## src/rtl/imm_issue_ctl.sv

```systemverilog
// Issue control for the immediate-load instructions 020-023 (A destination) and 040/041 (S destination).
// It captures the parcels, waits out reservations, strobes the generator for one cycle, then writes back.
module imm_issue_ctl (
   input  logic        clk,
   input  logic        rst_n,
   input  logic        i_issue_vld,
   input  logic [15:0] i_parcel,
   output logic        o_issue_rdy,
   input  logic        i_lip_vld,
   input  logic [15:0] i_lip,
   output logic        o_lip_rdy,
   input  logic [7:0]  i_a_resv,
   input  logic [7:0]  i_s_resv,
   input  logic        i_fu_a_wb,
   input  logic        i_fu_s_wb,
   output logic [6:0]  o_gen_instr,
   output logic [2:0]  o_gen_j,
   output logic [2:0]  o_gen_k,
   output logic [15:0] o_gen_lip,
   output logic        o_a_we,
   output logic [2:0]  o_a_waddr,
   output logic        o_s_we,
   output logic [2:0]  o_s_waddr,
   output logic [2:0]  o_sj_addr,
   output logic        o_busy,
   output logic        o_illegal,
   output logic [2:0]  dbg_state
);

   typedef enum logic [2:0] {
      ST_IDLE = 3'd0,
      ST_LIP  = 3'd1,
      ST_CHK  = 3'd2,
      ST_GEN  = 3'd3,
      ST_WB   = 3'd4
   } state_t;

   state_t      state;
   state_t      state_nxt;

   logic [6:0]  op_q;
   logic [2:0]  i_q;
   logic [2:0]  j_q;
   logic [2:0]  k_q;
   logic [15:0] lip_q;
   logic        illegal_q;

   logic [6:0]  in_op;
   logic        in_two;
   logic        in_one;
   logic        accept;
   logic        lip_take;
   logic        cap_s;
   logic        cap_two;
   logic        dest_resv;
   logic        sj_resv;
   logic        chk_ok;

   // Handshakes: a parcel transfers on a cycle where its valid and ready are both high at posedge;
   // ready never depends on the parcel contents, and valid outside the ready window is ignored.
   assign accept   = i_issue_vld & (state == ST_IDLE);
   assign lip_take = i_lip_vld & (state == ST_LIP);

   assign in_op = i_parcel[15:9];

   always_comb begin
      in_two = 1'b0;
      in_one = 1'b0;
      case (in_op)
         7'o020, 7'o021, 7'o040, 7'o041: in_two = 1'b1;
         7'o022, 7'o023:                 in_one = 1'b1;
         default: ;
      endcase
   end

   assign cap_s   = (op_q == 7'o040) || (op_q == 7'o041);
   assign cap_two = cap_s || (op_q == 7'o020) || (op_q == 7'o021);

   // 023 also reads Sj, so it must wait for that register as well as its A destination.
   assign dest_resv = cap_s ? i_s_resv[i_q] : i_a_resv[i_q];
   assign sj_resv   = (op_q == 7'o023) & i_s_resv[j_q];
   assign chk_ok    = ~dest_resv & ~sj_resv;

   always_ff @(posedge clk or negedge rst_n) begin
      if (!rst_n) begin
         state <= ST_IDLE;
      end else begin
         state <= state_nxt;
      end
   end

   always_ff @(posedge clk or negedge rst_n) begin
      if (!rst_n) begin
         op_q      <= 7'o000;
         i_q       <= 3'd0;
         j_q       <= 3'd0;
         k_q       <= 3'd0;
         lip_q     <= 16'h0000;
         illegal_q <= 1'b0;
      end else begin
         illegal_q <= accept & ~in_two & ~in_one;
         if (accept) begin
            op_q  <= in_op;
            i_q   <= i_parcel[8:6];
            j_q   <= i_parcel[5:3];
            k_q   <= i_parcel[2:0];
            lip_q <= 16'h0000;
         end else if (lip_take) begin
            lip_q <= i_lip;
         end
      end
   end

   always_comb begin
      state_nxt   = state;
      o_issue_rdy = 1'b0;
      o_lip_rdy   = 1'b0;
      o_gen_instr = 7'o000;
      o_gen_j     = 3'd0;
      o_gen_k     = 3'd0;
      o_gen_lip   = 16'h0000;
      o_a_we      = 1'b0;
      o_a_waddr   = 3'd0;
      o_s_we      = 1'b0;
      o_s_waddr   = 3'd0;
      o_sj_addr   = 3'd0;
      case (state)
         ST_IDLE: begin
            o_issue_rdy = 1'b1;
            if (i_issue_vld) begin
               if (in_two) begin
                  state_nxt = ST_LIP;
               end else if (in_one) begin
                  state_nxt = ST_CHK;
               end
            end
         end
         ST_LIP: begin
            o_lip_rdy = 1'b1;
            if (i_lip_vld) begin
               state_nxt = ST_CHK;
            end
         end
         ST_CHK: begin
            o_sj_addr = j_q;
            if (chk_ok) begin
               state_nxt = ST_GEN;
            end
         end
         ST_GEN: begin
            o_sj_addr   = j_q;
            o_gen_instr = op_q;
            o_gen_j     = j_q;
            o_gen_k     = k_q;
            o_gen_lip   = cap_two ? lip_q : 16'h0000;
            state_nxt   = ST_WB;
         end
         ST_WB: begin
            // A functional unit owning the write port wins; retry every cycle until it lets go.
            o_sj_addr = j_q;
            if (cap_s) begin
               o_s_waddr = i_q;
               if (!i_fu_s_wb) begin
                  o_s_we    = 1'b1;
                  state_nxt = ST_IDLE;
               end
            end else begin
               o_a_waddr = i_q;
               if (!i_fu_a_wb) begin
                  o_a_we    = 1'b1;
                  state_nxt = ST_IDLE;
               end
            end
         end
         default: state_nxt = ST_IDLE;
      endcase
   end

   assign o_busy    = (state != ST_IDLE);
   assign o_illegal = illegal_q;
   assign dbg_state = state;

endmodule

```

## config.mk

```make
export PLATFORM = asap7
export DESIGN_NAME = imm_issue_ctl
export DESIGN_NICKNAME = d
export VERILOG_FILES = /design/src/rtl/imm_issue_ctl.sv
export SDC_FILE = /design/constraint.sdc
export NUM_CORES = 1
export LEC_CHECK = 0
export BUFFER_PORTS_ARGS = -buffer_cell BUFx2_ASAP7_75t_R
export CORE_MARGIN = 1.5
export CORE_UTILIZATION = 50
export CORNER = TC
export CTS_BUF_LIST = BUFx8_ASAP7_75t_R
export DETAILED_ROUTE_END_ITERATION = 7
export GPL_TIMING_DRIVEN = 0
export PLACE_DENSITY = 0.91
export RECOVER_POWER = 50
export SLEW_MARGIN = 30
export SYNTH_ARGS = -nofsm -noshare
export SYNTH_HDL_FRONTEND = slang
export SYNTH_SLANG_ARGS = --single-unit
```

## constraint.sdc

```tcl
# times in ps, capacitances in fF
create_clock -name clk -period 591 [get_ports clk]
set_input_delay 118.2 -clock clk [delete_from_list [all_inputs] [get_ports clk]]
set_output_delay 118.2 -clock clk [all_outputs]
set_load 2 [all_outputs]
```

After elaboration in Yosys (flattened, before gate mapping)
Cells that the tools add are included.
{"block": "op_classes", "eq_ne": 21, "n_reduce_logical": 10, "muxes": 38, "order_cmp": 2, "n_bitwise": 10}
{"cell": "$mux 16", "count": 4}
{"cell": "$eq 7x5->1 const B", "count": 7}
{"cell": "$mux 3", "count": 15}
{"cell": "$eq 7x6->1 const B", "count": 4}
{"cell": "$pmux 3 s5", "count": 1}
{"cell": "$mux 1", "count": 14}
{"cell": "$bmux 1 s3", "count": 3}
{"cell": "$ne 3x3->1 const B", "count": 3}
{"cell": "$lt 3x4->1 const B", "count": 2}
{"cell": "$mux 7", "count": 1}
{"cell": "$and 1x1->1", "count": 6}
{"cell": "$eq 3x2->1 const B", "count": 2}
{"cell": "$ne 2x2->1 const B", "count": 3}
{"cell": "$reduce_and 6->1", "count": 1}
{"cell": "$not 1->1", "count": 4}
{"cell": "$reduce_or 4->1", "count": 1}
{"cell": "$eq 3x1->1 const B", "count": 1}
{"cell": "$eq 3x3->1 const B", "count": 1}
{"cell": "$logic_not 3->1", "count": 1}
{"cell": "$logic_or 1x1->1", "count": 3}
{"cell": "$reduce_bool 3->1", "count": 1}
{"cell": "$reduce_or 3->1", "count": 1}
{"cell": "$reduce_bool 2->1", "count": 1}
{"cell": "$reduce_or 2->1", "count": 1}
{"block": "totals", "regBits": 36, "word_cells": 88, "input_bits": 54, "out_inout_bits": 47}

Logic depth before layout (Yosys ltp)
Gate-level depths: netlist of run 1.
{"block": "depth", "word_depth": 7, "ltp_mapped": 8, "depth_no_buf": 6}

Worst setup path after synthesis of run 1
No wires, ideal clock.
{"block": "synth_timing", "path_kind": "register to output", "from": "register op_q[6]", "to": "output port o_gen_lip[10]", "t_arrival_ps": 239.0, "setup_slack_ps": 233.8, "path_stages_with_launch": 7, "required_ps": 472.8, "path_buffers": 2, "cell_sequence": "DFFASRHQNx1 > NAND3x1 > OR4x2 > AO21x1 > BUFx3 > BUFx6f > NOR2x1"}
{"block": "synth_via", "elab_chain_cells": 6, "word_cells_on_any_way": 9, "classes_between": "4 x eq/ne; 2 x mux; 3 x reduce/logical"}
{"item": "start: declaration", "line_no": "41", "source": "logic [6:0] op_q;"}
{"item": "start signal: assignment", "line_no": "103", "source": "op_q <= in_op;"}
{"item": "$eq 7x6->1", "line_no": "76", "source": "assign cap_s = (op_q == 7'o040) || (op_q == 7'o041);"}
{"item": "$logic_or 1x1->1", "line_no": "76"}
{"item": "$logic_or 1x1->1", "line_no": "77", "source": "assign cap_two = cap_s || (op_q == 7'o020) || (op_q == 7'o021);"}
{"item": "$logic_or 1x1->1 *", "line_no": "77"}
{"item": "$mux 16 *", "line_no": "155", "source": "o_gen_lip = cap_two ? lip_q : 16'h0000;"}
{"item": "$mux 16 *", "line_no": "127", "source": "case (state)"}
{"item": "end: declaration", "line_no": "19", "source": "output logic [15:0] o_gen_lip,"}
Every way passes the cells marked *; elsewhere a longest branch is shown, timed or not.

Worst setup path after layout of run 1
{"block": "layout_timing", "from": "register op_q[6]", "to": "output port o_gen_lip[7]"}
The elaborated chain is that of the path after synthesis.

==> parameters.txt, run 1 <==
Parameter                              Value

Worst setup path
  Chain of cells forming the critical path ... NAND3x1 -> OR4x1 -> AO21x1 -> BUFx3 -> BUFx6f -> NOR2x1 -> BUFx2
  Cell with the biggest individual delay on the critical path ... DFFASRHQNx1
  Setup slack of the most critical reg-to-reg path ... 294 ps
  Type of the worst setup path ... reg2out
  Depth of the worst register-to-register path ... 6
  Sort of element at the end of the critical path ... primary output
  Req. time, crit path ... between 400 and 500 ps
  CP max stage delay ... approximately 76 ps
  Endpoint of the most critical register-to-register path ... dbg_state[0]$_DFFE_PN0P_
  Nature of the critical path startpoint ... flip-flop
  Largest fanout on the critical path ... 10
  Reg2reg start ... op_q[3]$_DFFE_PN0P_
  Data arrival at the endpoint of the critical path ... around 330 ps

Die
  # rows ... 29
  Die outline area ... 124 µm²
  Starting density of the core ... 52.2%
  Die X-Extent ... between 10 and 15 µm
  Area inside the core boundary ... ~63 µm²
  Vertical extent of the die ... about 11 µm
  Count of boundary I/O pins ... 101

Logic synthesis
  Most used flip-flop cell after synthesis ... DFFASRHQNx1
  Async set-or-reset flop fraction in the synthesized netlist ... 100%
  Mean Syn Cell Area ... 0.129 µm²
  Sequential share of the synthesized area ... 41.2%
  Yosys cell types ... 32
  Cell count after synthesis ... 257
  Number of synthesis warnings ... 1
  Flip-flop and latch count after synthesis ... 36
  Cell Area, Synth ... 33.1 µm²

CTS
  Number of post-CTS setup repair buffers ... 0
  Maximum clock insertion buffer count ... 2
  Hold Buf Count CTS ... 0
  H-tree Lvls ... 2
  Root buffer selected by CTS ... BUFx8
  Number of buffers created by CTS ... 5
  Clock net sink count ... 36
  Worst-path clk slew ... 16 ps
  Number of resized instances in the post-cts repair step ... 0
  TritonCTS clock tree ... built
  Clock latency at the later pin of the worst-skew pair ... between 40 and 50 ps

Global routing
  Largest net degree at the start of global routing ... 37
  Total Routing Usage GR ... 8.29%
  Vias in the first global route ... 2810
  Total congestion overflow ... 0
  First-pass GRT wire length ... 1330 µm

Placed design
  Area after detailed placement ... about 44 µm²
  Placement Setup Slack ... 199 ps
  Last weighted congestion value of the routability-driven placer ... about 0.53
  Number of buffers added on ports ... 99
  Sum of net half-perimeters after detailed placement ... between 600 and 700 µm

Routing
  Antenna Nets Post-Route ... 0
  Total detailed-routing wirelength ... 821 µm
  Drt first pass iters ... 4
  Residual DRC count ... 0
  Number of DRC markers after the initial detailed-route iteration ... 94
  Wire per inst ... 1.80 µm
  Routed vias ... 2881
  Via density ... 6.30

Timing
  Post-route clock period utilization ... 76.5%
  Shortest period the worst path allows ... about 450 ps
  Post-Route Setup TNS ... 0 ps
  Smallest setup slack after layout ... 139 ps
  Slew @ Worst Pin ... 160 ps
  Max Transition Viols Final ... 0
  Setup violators final ... 0
  Final Hold Fails ... 0
  Remaining max-slew budget at the tightest pin ... 50.0%
  Timing-limited maximum frequency ... 2.21 GHz
  Post-Route Skew ... 2.21 ps
  RSZ-0062 raised after global routing ... false

Hold path
  Class of the tightest hold or removal check ... reg2reg
  Depth of the worst hold-timing path ... 2
  Worst Min Path Start ... lip_q[2]$_DFFE_PN0P_
  Destination of the worst hold path ... lip_q[2]$_DFFE_PN0P_

Cells and area
  Number of antenna diodes ... 0
  Most common cell after layout, fill and taps aside ... BUFx2
  Fill cell instance count of the final layout ... 363
  Reg area ... ~14 µm²
  Layout overhead on the synthesized area ... 34.9%
  Fraction of layout instances using a drive strength above 1 ... 39.1%
  Leading cell types in the layout, fill and taps excluded ... BUFx2, NOR2x1, DFFASRHQNx1, TIEHIx1, INVx1
  Area occupied by multi-input gates ... 16.2 µm²
  Nets@finish ... 452
  Post-route standard cell area excluding fillers ... approximately 45 µm²

Outcome
  Outcome ... completed

Power and ir drop
  Pleak ... 32.3 nW
  Power Dens Cells ... 9300 nW/µm²
  IR drop worst, VDD ... 0.00253 V

Job
  Number of max-cap violations ... 0
==> worst max-delay path, delay by kind of cell, from the launching register on <==
family,cells,cell delay (ps)
AO/OA/AOI/OAI,1,33
buffers and inverters,3,80
flip-flops,1,76
AND/OR/NAND/NOR,3,95
==> metal layers <==
metal  global-route usage, %  wire length (µm)  vias up
M1                         -                 -     1101
M2                      16.7               247     1489
M3                      16.0               388      222
M4                      3.05               103       69
M5                      5.03                81        0
M6                         0                 0        0
M7                         0                 0        -
==> synth_stat cells (all sizes together) (2+ instances only) <==
library cell,count,area (µm²)
AOI21,6,0.700
OAI21,3,0.350
OR3,7,0.612
DFFASRHQN,36,13.6
AND3,12,1.06
NAND2,11,0.962
AO32,17,1.98
NOR2,47,4.11
OR4,2,0.233
OA211,5,0.583
AO21,27,2.36
AND2,19,1.72
BUF,17,1.50
INV,36,1.60
==> worst max-delay path by stage <==
stage	from	to	slack, ps	cells past startpoint
final	op_q[6]$_DFFE_PN0P_	o_gen_lip[7]	139	7
after global routing	op_q[3]$_DFFE_PN0P_	o_gen_lip[4]	127	7
after CTS	op_q[6]$_DFFE_PN0P_	o_gen_lip[5]	144	7
after detailed placement	op_q[6]$_DFFE_PN0P_	o_gen_lip[5]	199	7
after global placement	op_q[2]$_DFFE_PN0P_	o_gen_lip[7]	203	7
after floorplan	op_q[6]$_DFFE_PN0P_	o_gen_lip[10]	234	6
==> metrics by stage <==
stage | std cells | hold slack [ps] | total power, mW | util (%)
4_1_cts | 457 | 72.8 | 0.417 | 70.6
6_report | 457 | 72.4 | 0.415 | 70.4
5_1_grt | 457 | 74.8 | 0.431 | 70.4
3_5_place_dp | 449 | 72.8 | 0.354 | 68.7
2_1_floorplan | 292 | 70.9 | 0.308 | -
3_3_place_gp | 449 | 71.9 | 0.350 | 68.7
==> state kept, by name, indices dropped and copies added, names as in the netlist <==
register / count
dbg_state: 3
i_q: 3
j_q: 3
k_q: 3
lip_q: 16
o_illegal: 1
op_q: 7
==> power breakdown <==
| part | leakage [nW] | internal [mW] | switching [mW] |
|---|---|---|---|
| clock network | 1.64 | 0.0361 | 0.0269 |
| logic | 24.8 | 0.102 | 0.115 |
| registers | 5.86 | 0.106 | 0.0290 |
| total | 32.3 | 0.245 | 0.171 |
==> layout make-up <==
class	count	share of cell area (%)
repair buffers	99	16.2
plain buffers	17	3.30
clock buffers	6	2.35
flip-flops and latches	36	30.5
well taps	58	3.79
clock inverters	2	0.392
multi-input cells	167	36.4
inverters	36	3.59
tie cells	36	3.52
==> logic make-up (layout without fill, tap and decap cells) <==
kind of cell    after synthesis  in the layout  synth area share [%]
compound gates               63             63                  20.7
xor+xnor                      1              1                 0.484
buf+inv                      53            160                  9.38
flops                        36             36                  41.2
other cells                   1             36                 0.132
simple gates                103            103                  28.0
Power figures use the tool's default switching activity.
==> run 2, diff against run 1 <==
--- a/config.mk
+++ b/config.mk
@@ -7,12 +7,12 @@
 export LEC_CHECK = 0
 export BUFFER_PORTS_ARGS = -buffer_cell BUFx2_ASAP7_75t_R
 export CORE_MARGIN = 1.5
-export CORE_UTILIZATION = 50
+export CORE_UTILIZATION = 47
 export CORNER = TC
 export CTS_BUF_LIST = BUFx8_ASAP7_75t_R
 export DETAILED_ROUTE_END_ITERATION = 7
 export GPL_TIMING_DRIVEN = 0
-export PLACE_DENSITY = 0.91
+export PLACE_DENSITY = 0.9
 export RECOVER_POWER = 50
 export SLEW_MARGIN = 30
 export SYNTH_ARGS = -nofsm -noshare
==> constraint.sdc (replaced) <==
# times in ps, capacitances in fF
create_clock -name clk -period 400 [get_ports clk]
set_input_delay 80 -clock clk [delete_from_list [all_inputs] [get_ports clk]]
set_output_delay 80 -clock clk [all_outputs]
set_load 2 [all_outputs]
==> run 2 against run 1 <==
Sequential power is 43% higher. Clock skew rose by 0.71 ps. Sequential share of layout area decreased by 0.43 points. Flip-flop and latch count stayed put. Combinational power rose by 59%. Final area is 1.4% higher. Non-clock buffer count is 7 higher. Via count is 2.1% higher. Register-to-register slack worse by 190 ps. Largest cell class unchanged.
==> parameters.txt, run 2 (synthesized netlist as in run 1, its figures left out) <==
Parameter                              Value

Die
  Starting density of the core ... 48.8% (-3.4 points)
  Count of boundary I/O pins ... 101 (unchanged)
  Vertical extent of the die ... 11.4 µm (+2.3%)
  Die outline area ... 130 µm² (+4.6%)
  Die X-Extent ... 11.4 µm (+2.3%)
  # rows ... 30 (+3.4%)
  Area inside the core boundary ... 67.8 µm² (+6.9%)

Worst setup path
  Chain of cells forming the critical path ... BUFx6f -> INVx3 -> OR3x1 -> BUFx4f -> AO21x1 -> BUFx3 -> NOR2x1 -> BUFx2
  Family with the most delay on the worst path ... buffers and inverters
  Depth of the worst register-to-register path ... 7 (+1)
  CP max stage delay ... 59 ps (-17 ps)
  Largest fanout on the critical path ... 16 (+6)
  Nature of the critical path startpoint ... flip-flop
  Sort of element at the end of the critical path ... primary output
  Req. time, crit path ... 320 ps (-153 ps)
  Sum of buffers and inverters on the critical path ... 5 (+2)
  Instance count on the critical path ... 8 (+1)
  Data arrival at the endpoint of the critical path ... 305 ps (-29 ps)
  Cell with the biggest individual delay on the critical path ... DFFASRHQNx1
  Type of the worst setup path ... reg2out

CTS
  H-tree Lvls ... 2 (unchanged)
  TritonCTS clock tree ... built
  Maximum clock insertion buffer count ... 2 (unchanged)
  Clock latency at the later pin of the worst-skew pair ... 48 ps (about the same)
  Hold Buf Count CTS ... 0 (unchanged)
  Root buffer selected by CTS ... BUFx8
  Clock net sink count ... 36 (unchanged)
  Worst-path clk slew ... 17 ps (about the same)
  Number of buffers created by CTS ... 5 (unchanged)

Timing
  Timing-limited maximum frequency ... between 2 and 3 GHz
  Post-Route Skew ... 2.93 ps (+0.713 ps)
  Smallest setup slack after layout ... 15.1 ps (-124 ps)
  Slew @ Worst Pin ... 160 ps (+0.282 ps)
  RSZ-0062 raised after global routing ... false
  Post-route clock period utilization ... a little over nine tenths
  Max Transition Viols Final ... 0 (unchanged)
  Remaining max-slew budget at the tightest pin ... 49.9% (-0.088 points)
  Shortest period the worst path allows ... 385 ps
  Setup violators final ... 0 (unchanged)
  Final Hold Fails ... 0 (unchanged)
  Post-Route Setup TNS ... 0 ps (unchanged)

Cells and area
  Area occupied by multi-input gates ... 16.3 µm² (about the same)
  Register with the most flip-flops ... lip_q
  Reg area ... 13.6 µm² (unchanged)
  Layout overhead on the synthesized area ... 36.9%
  Top flop regs ... lip_q x16, op_q x7
  Fraction of layout instances using a drive strength above 1 ... 40.4% (+1.3 points)
  Flip-flop count of the largest register after layout ... 16 (unchanged)
  Fill cell instance count of the final layout ... 329 (-9.4%)
  Leading cell types in the layout, fill and taps excluded ... BUFx2, NOR2x1, DFFASRHQNx1, TIEHIx1, INVx1
  Layout Utilization ... 66.8% (-3.6 points)
  Nets@finish ... 459 (+1.5%)
  Number of antenna diodes ... 0 (unchanged)
  Most common cell after layout, fill and taps aside ... BUFx2

Power and ir drop
  Share of total power in sequential cells ... 30.5% (-2.0 points)
  Power Dens Cells ... 14000 nW/µm² (+50%)
  Pleak ... 32.8 nW (+1.6%)
  Internal Power ... 0.375 mW (+53%)
  Switching Power ... 0.258 mW (+51%)
  IR drop worst, VDD ... 0.00385 V (+52%)
  Switching power as a share of total power ... 40.8% (-0.35 points)
  Combinational group share of total power ... 54.7% (+2.4 points)
  Clock network power share ... 14.7% (-0.5 points)

Global routing
  Largest net degree at the start of global routing ... 37 (unchanged)
  Vias in the first global route ... 2829 (+0.68%)
  Global Route M2 Usage ... 16.3% (-0.39 points)
  GRT busiest layer ... M3
  Total congestion overflow ... 0 (unchanged)
  GR Layer Usage M4 ... 3.02% (-0.036 points)
  GR Util M3 ... 16.7% (+0.67 points)
  Total Routing Usage GR ... 8.19% (-0.098 points)
  First-pass GRT wire length ... 1340 µm (+0.68%)

Placed design
  Number of buffers added on ports ... 99 (unchanged)
  Placement Setup Slack ... 47.0 ps (-152 ps)
  Last weighted congestion value of the routability-driven placer ... 0.532 (unchanged)
  Sum of net half-perimeters after detailed placement ... 688 µm (+1.3%)

Routing
  Number of DRC markers after the initial detailed-route iteration ... 59 (-37%)
  Via density ... 6.31 (+0.11%)
  Drt first pass iters ... 3 (-1)
  Wire per inst ... 1.85 µm (+3.0%)
  Total detailed-routing wirelength ... 862 µm (+5.0%)
  Routed vias ... 2941 (+2.1%)
  Residual DRC count ... 0 (unchanged)
  Antenna Nets Post-Route ... 0 (unchanged)

Outcome
  Outcome ... completed

Job
  Number of max-cap violations ... 0 (unchanged)

Hold path
  Class of the tightest hold or removal check ... in2reg
  Depth of the worst hold-timing path ... 2 (unchanged)
## run 2: cell types whose count changed in the layout (fill, tap and decap cells not counted), sizes merged
cell	change
BUF	+7
## run 2: worst paths after layout
| kind | slack (ps) | start | endpoint |
|---|---|---|---|
| min | 51 | i_parcel[3] | j_q[0]$_DFFE_PN0P_ |
| min reg2reg | 72 | lip_q[11]$_DFFE_PN0P_ | lip_q[11]$_DFFE_PN0P_ |
| max | 15 | dbg_state[2]$_DFFE_PN0P_ | o_gen_lip[13] |
| max reg2reg | 105 | op_q[3]$_DFFE_PN0P_ | dbg_state[0]$_DFFE_PN0P_ |
| min in group asynchronous | 57 | rst_n | lip_q[11]$_DFFE_PN0P_ |
| max in group asynchronous | 307 | rst_n | lip_q[6]$_DFFE_PN0P_ |
## run 2: stage by stage
step                power [mW]  instances  hold slack [ps]  cell area (µm²)
finish                   0.632        466             51.4             45.3
global route             0.657        466             51.0             45.3
CTS                      0.625        462             51.8             45.1
detailed placement       0.525        451             72.4             43.6
global placement         0.518        451             71.9             43.6
floorplan                0.456        292             58.8             34.6
## run 2: repair_timing
item / 4_1_cts / 5_1_grt
setup endpoints to repair: 10 / 10
setup buffers: 3 / 5
gates resized for setup: 0 / 1
pin swaps: 0 / 0
## run 2: power groups by stage
stage / clock network (mW) / registers [mW] / logic [mW]
6_report: 0.0931 / 0.193 / 0.346
5_1_grt: 0.0978 / 0.196 / 0.363
4_1_cts: 0.0941 / 0.195 / 0.336
3_5_place_dp: 0 / 0.201 / 0.324
3_3_place_gp: 0 / 0.200 / 0.318
2_1_floorplan: 0 / 0.196 / 0.260
## run 2: area by class of cell
cell class	count	share of cell area (%)
tie	36	3.47
inverter	36	3.54
multi-input combinational	167	35.9
timing repair buffer	107	17.4
clock inverter	2	0.386
clock buffer	6	2.32
tap	60	3.86
buffer	16	2.99
sequential	36	30.1
## run 2: routing by layer
metal	share of wire (%)	wire, µm	up-vias
M1	-	-	1115
M2	30	255	1513
M3	50	430	238
M4	11	94	75
M5	9.4	81	0
M6	0	0	0
M7	0	0	-
## run 2: worst reg2reg max path: stages (launching register included)
cell	delay (ps)
DFFASRHQNx1	64
BUFx2	30
AND3x1	31
AND5x1	43
AO21x1	20
AO32x1	37
OR2x2	26
AND3x2	27
==> run 3, diff against run 2 <==
--- a/config.mk
+++ b/config.mk
@@ -5,14 +5,14 @@
 export SDC_FILE = /design/constraint.sdc
 export NUM_CORES = 1
 export LEC_CHECK = 0
-export BUFFER_PORTS_ARGS = -buffer_cell BUFx2_ASAP7_75t_R
-export CORE_MARGIN = 1.5
-export CORE_UTILIZATION = 47
+export CORE_MARGIN = 0.75
+export CORE_UTILIZATION = 50
 export CORNER = TC
 export CTS_BUF_LIST = BUFx8_ASAP7_75t_R
 export DETAILED_ROUTE_END_ITERATION = 7
+export DONT_BUFFER_PORTS = 1
 export GPL_TIMING_DRIVEN = 0
-export PLACE_DENSITY = 0.9
+export PLACE_DENSITY = 0.8
 export RECOVER_POWER = 50
 export SLEW_MARGIN = 30
 export SYNTH_ARGS = -nofsm -noshare
==> run 3 against run 2 <==
Final area is 17% lower. Sequential power is 3% higher. Clock power is 0.4% higher. Largest power group unchanged. Critical path depth is 2 lower. Maximum frequency is 1.4% lower. Register-to-register slack better by 5 ps. Final cell count is 23% lower. Clock-buffer cell count stayed put. Total power is 9.2% lower. Core utilization is 7.8 points lower. First-iteration DRC count is 17% lower.
==> parameters.txt, run 3 (synthesized netlist as in run 1, its figures left out) <==
Parameter                              Value

Power and ir drop
  Clock network power share ... 16.3% (+1.6 points)
  Pleak ... 23.1 nW (-30%)
  IR drop worst, VDD ... 0.00423 V (+9.9%)
  Internal Power ... 0.335 mW (-10%)
  Switching power as a share of total power ... 41.6% (+0.84 points)
  Share of total power in sequential cells ... 34.5% (+4.0 points)
  Combinational group share of total power ... 49.2% (-5.5 points)
  Switching Power ... 0.239 mW (-7.3%)
  Power Dens Cells ... 15300 nW/µm² (+10%)

Worst setup path
  Type of the worst setup path ... reg2out
  Nature of the critical path startpoint ... flip-flop
  Sort of element at the end of the critical path ... primary output
  CP max stage delay ... 76 ps (+17 ps)
  Chain of cells forming the critical path ... NAND3x1 -> OR4x2 -> AO21x1 -> BUFx3 -> BUFx6f -> NOR2x1
  Largest fanout on the critical path ... 10 (-6)
  Data arrival at the endpoint of the critical path ... 310 ps (+6 ps)
  Setup slack of the most critical reg-to-reg path ... 110 ps (+5 ps)
  Req. time, crit path ... 320 ps (about the same)
  Cell with the biggest individual delay on the critical path ... DFFASRHQNx1
  Family with the most delay on the worst path ... simple AND/OR/NAND/NOR gates
  Sum of buffers and inverters on the critical path ... 2 (-3)

Cells and area
  Flip-flop count of the largest register after layout ... 16 (unchanged)
  Leading cell types in the layout, fill and taps excluded ... NOR2x1, DFFASRHQNx1, TIEHIx1
  Nets@finish ... 353 (-23%)
  Area occupied by multi-input gates ... 16.3 µm² (unchanged)
  Top flop regs ... lip_q x16, op_q x7
  Reg area ... 13.6 µm² (unchanged)
  Post-route standard cell area excluding fillers ... 37.4 µm² (-17%)
  Most common cell after layout, fill and taps aside ... NOR2x1
  Fraction of layout instances using a drive strength above 1 ... 19.3% (-21 points)
  Fill cell instance count of the final layout ... 375 (+14%)
  Layout overhead on the synthesized area ... 13.0%
  Number of antenna diodes ... 0 (unchanged)
  Cell Count, Final, Fillers Out ... 358 (-23%)
  Register with the most flip-flops ... lip_q

Job
  Number of max-cap violations ... 0 (unchanged)

Placed design
  Placement Setup Slack ... 64.6 ps (+17.7 ps)
  Sum of net half-perimeters after detailed placement ... 534 µm (-22%)
  Last weighted congestion value of the routability-driven placer ... 0.569 (+6.9%)
  Number of buffers added on ports ... 0 (-100%)
  Inst Count DP ... 350 (-22%)
  Area after detailed placement ... 36.3 µm² (-17%)

Timing
  Slew @ Worst Pin ... 62.8 ps (-97.5 ps)
  Worst slack on hold paths ... 5.69 ps (-45.7 ps)
  Setup violators final ... 0 (unchanged)
  Smallest setup slack after layout ... 9.57 ps (-5.57 ps)
  Post-Route Skew ... 2.66 ps (-0.264 ps)
  RSZ-0062 raised after global routing ... false
  Shortest period the worst path allows ... 390 ps (+5.57 ps)
  Timing-limited maximum frequency ... 2.56 GHz (-1.4%)
  Post-route clock period utilization ... 97.6% (+1.4 points)
  Post-Route Setup TNS ... 0 ps (unchanged)
  Max Transition Viols Final ... 0 (unchanged)
  Remaining max-slew budget at the tightest pin ... 80.4% (+30 points)
  Final Hold Fails ... 0 (unchanged)

Global routing
  Total Routing Usage GR ... 9.01% (+0.81 points)
  Largest net degree at the start of global routing ... 37 (unchanged)
  Vias in the first global route ... 2374 (-16%)
  Total congestion overflow ... 0 (unchanged)
  First-pass GRT wire length ... 1030 µm (-23%)

Routing
  Via density ... 6.86 (+8.7%)
  Drt first pass iters ... 2 (-1)
  Total detailed-routing wirelength ... 679 µm (-21%)
  Routed vias ... 2457 (-16%)
  Number of DRC markers after the initial detailed-route iteration ... 49 (-17%)
  Wire per inst ... 1.90 µm (+2.5%)
  Residual DRC count ... 0 (unchanged)
  Antenna Nets Post-Route ... 0 (unchanged)

Die
  Starting density of the core ... 52.2% (+3.4 points)
  Area inside the core boundary ... 63.4 µm² (-6.5%)
  # rows ... 29 (-3.3%)
  Count of boundary I/O pins ... 101 (unchanged)
  Die outline area ... 92.9 µm² (-28%)
  Die X-Extent ... 9.64 µm (-15%)
  Vertical extent of the die ... 9.64 µm (-15%)

Outcome
  Outcome ... completed

CTS
  Hold Buf Count CTS ... 0 (unchanged)
  Clock latency at the later pin of the worst-skew pair ... 48 ps (about the same)
  Number of buffers created by CTS ... 5 (unchanged)
  H-tree Lvls ... 2 (unchanged)
  Number of resized instances in the post-cts repair step ... 0 (unchanged)
  Maximum clock insertion buffer count ... 2 (unchanged)
  Root buffer selected by CTS ... BUFx8
  TritonCTS clock tree ... built
  Worst-path clk slew ... 17 ps (about the same)
  Number of post-CTS setup repair buffers ... 0 (-3)
  Clock net sink count ... 36 (unchanged)

Hold path
  Class of the tightest hold or removal check ... in2async
run 3: changes by cell type in the layout (fill, tap and decap cells not counted):
| cell | before | now |
|---|---|---|
| BUFx2 | 111 | 12 |
| BUFx3 | 9 | 3 |
| BUFx6f | 1 | 2 |
| BUFx4f | 2 | 0 |
run 3: power by group through the flow:
stage | registers (mW) | logic, mW | clock network, mW
floorplan | 0.196 | 0.260 | 0
global placement | 0.200 | 0.281 | 0
detailed placement | 0.201 | 0.285 | 0
CTS | 0.199 | 0.286 | 0.0938
global route | 0.202 | 0.298 | 0.0975
finish | 0.198 | 0.283 | 0.0935
run 3: layout make-up:
cell class / instances / share of cell area [%]
Multi-Input combinational cell: 167 / 43.4
Clock inverter: 2 / 0.467
Buffer: 17 / 3.82
Clock buffer: 6 / 2.80
Sequential cell: 36 / 36.5
Tap cell: 58 / 4.52
Inverter: 36 / 4.29
Tie cell: 36 / 4.21
run 3: final timing paths:
path / to / cells after the start / startpoint
min reg2reg: lip_q[9]$_DFFE_PN0P_ / 2 / lip_q[9]$_DFFE_PN0P_
min: i_q[0]$_DFFE_PN0P_ / 0 / rst_n
max in group asynchronous: dbg_state[2]$_DFFE_PN0P_ / 0 / rst_n
min in group clk: j_q[1]$_DFFE_PN0P_ / 1 / i_parcel[4]
max reg2reg: dbg_state[0]$_DFFE_PN0P_ / 6 / op_q[6]$_DFFE_PN0P_
max: o_gen_lip[5] / 6 / op_q[6]$_DFFE_PN0P_
run 3: through the flow:
| step | utilization [%] | total power [mW] |
|---|---|---|
| finish | 59.0 | 0.574 |
| global route | 59.0 | 0.597 |
| CTS | 59.2 | 0.578 |
| detailed placement | 57.3 | 0.485 |
| global placement | 57.3 | 0.481 |
| floorplan | - | 0.456 |
run 3: metal layers:
metal / vias up / track usage (%) / wire, µm
M4: 70 / 3.95 / 92
M5: 0 / 4.79 / 63
M7: - / 0 / 0
M2: 1273 / 18.8 / 223
M6: 0 / 0 / 0
M1: 903 / - / -
M3: 211 / 17.1 / 300
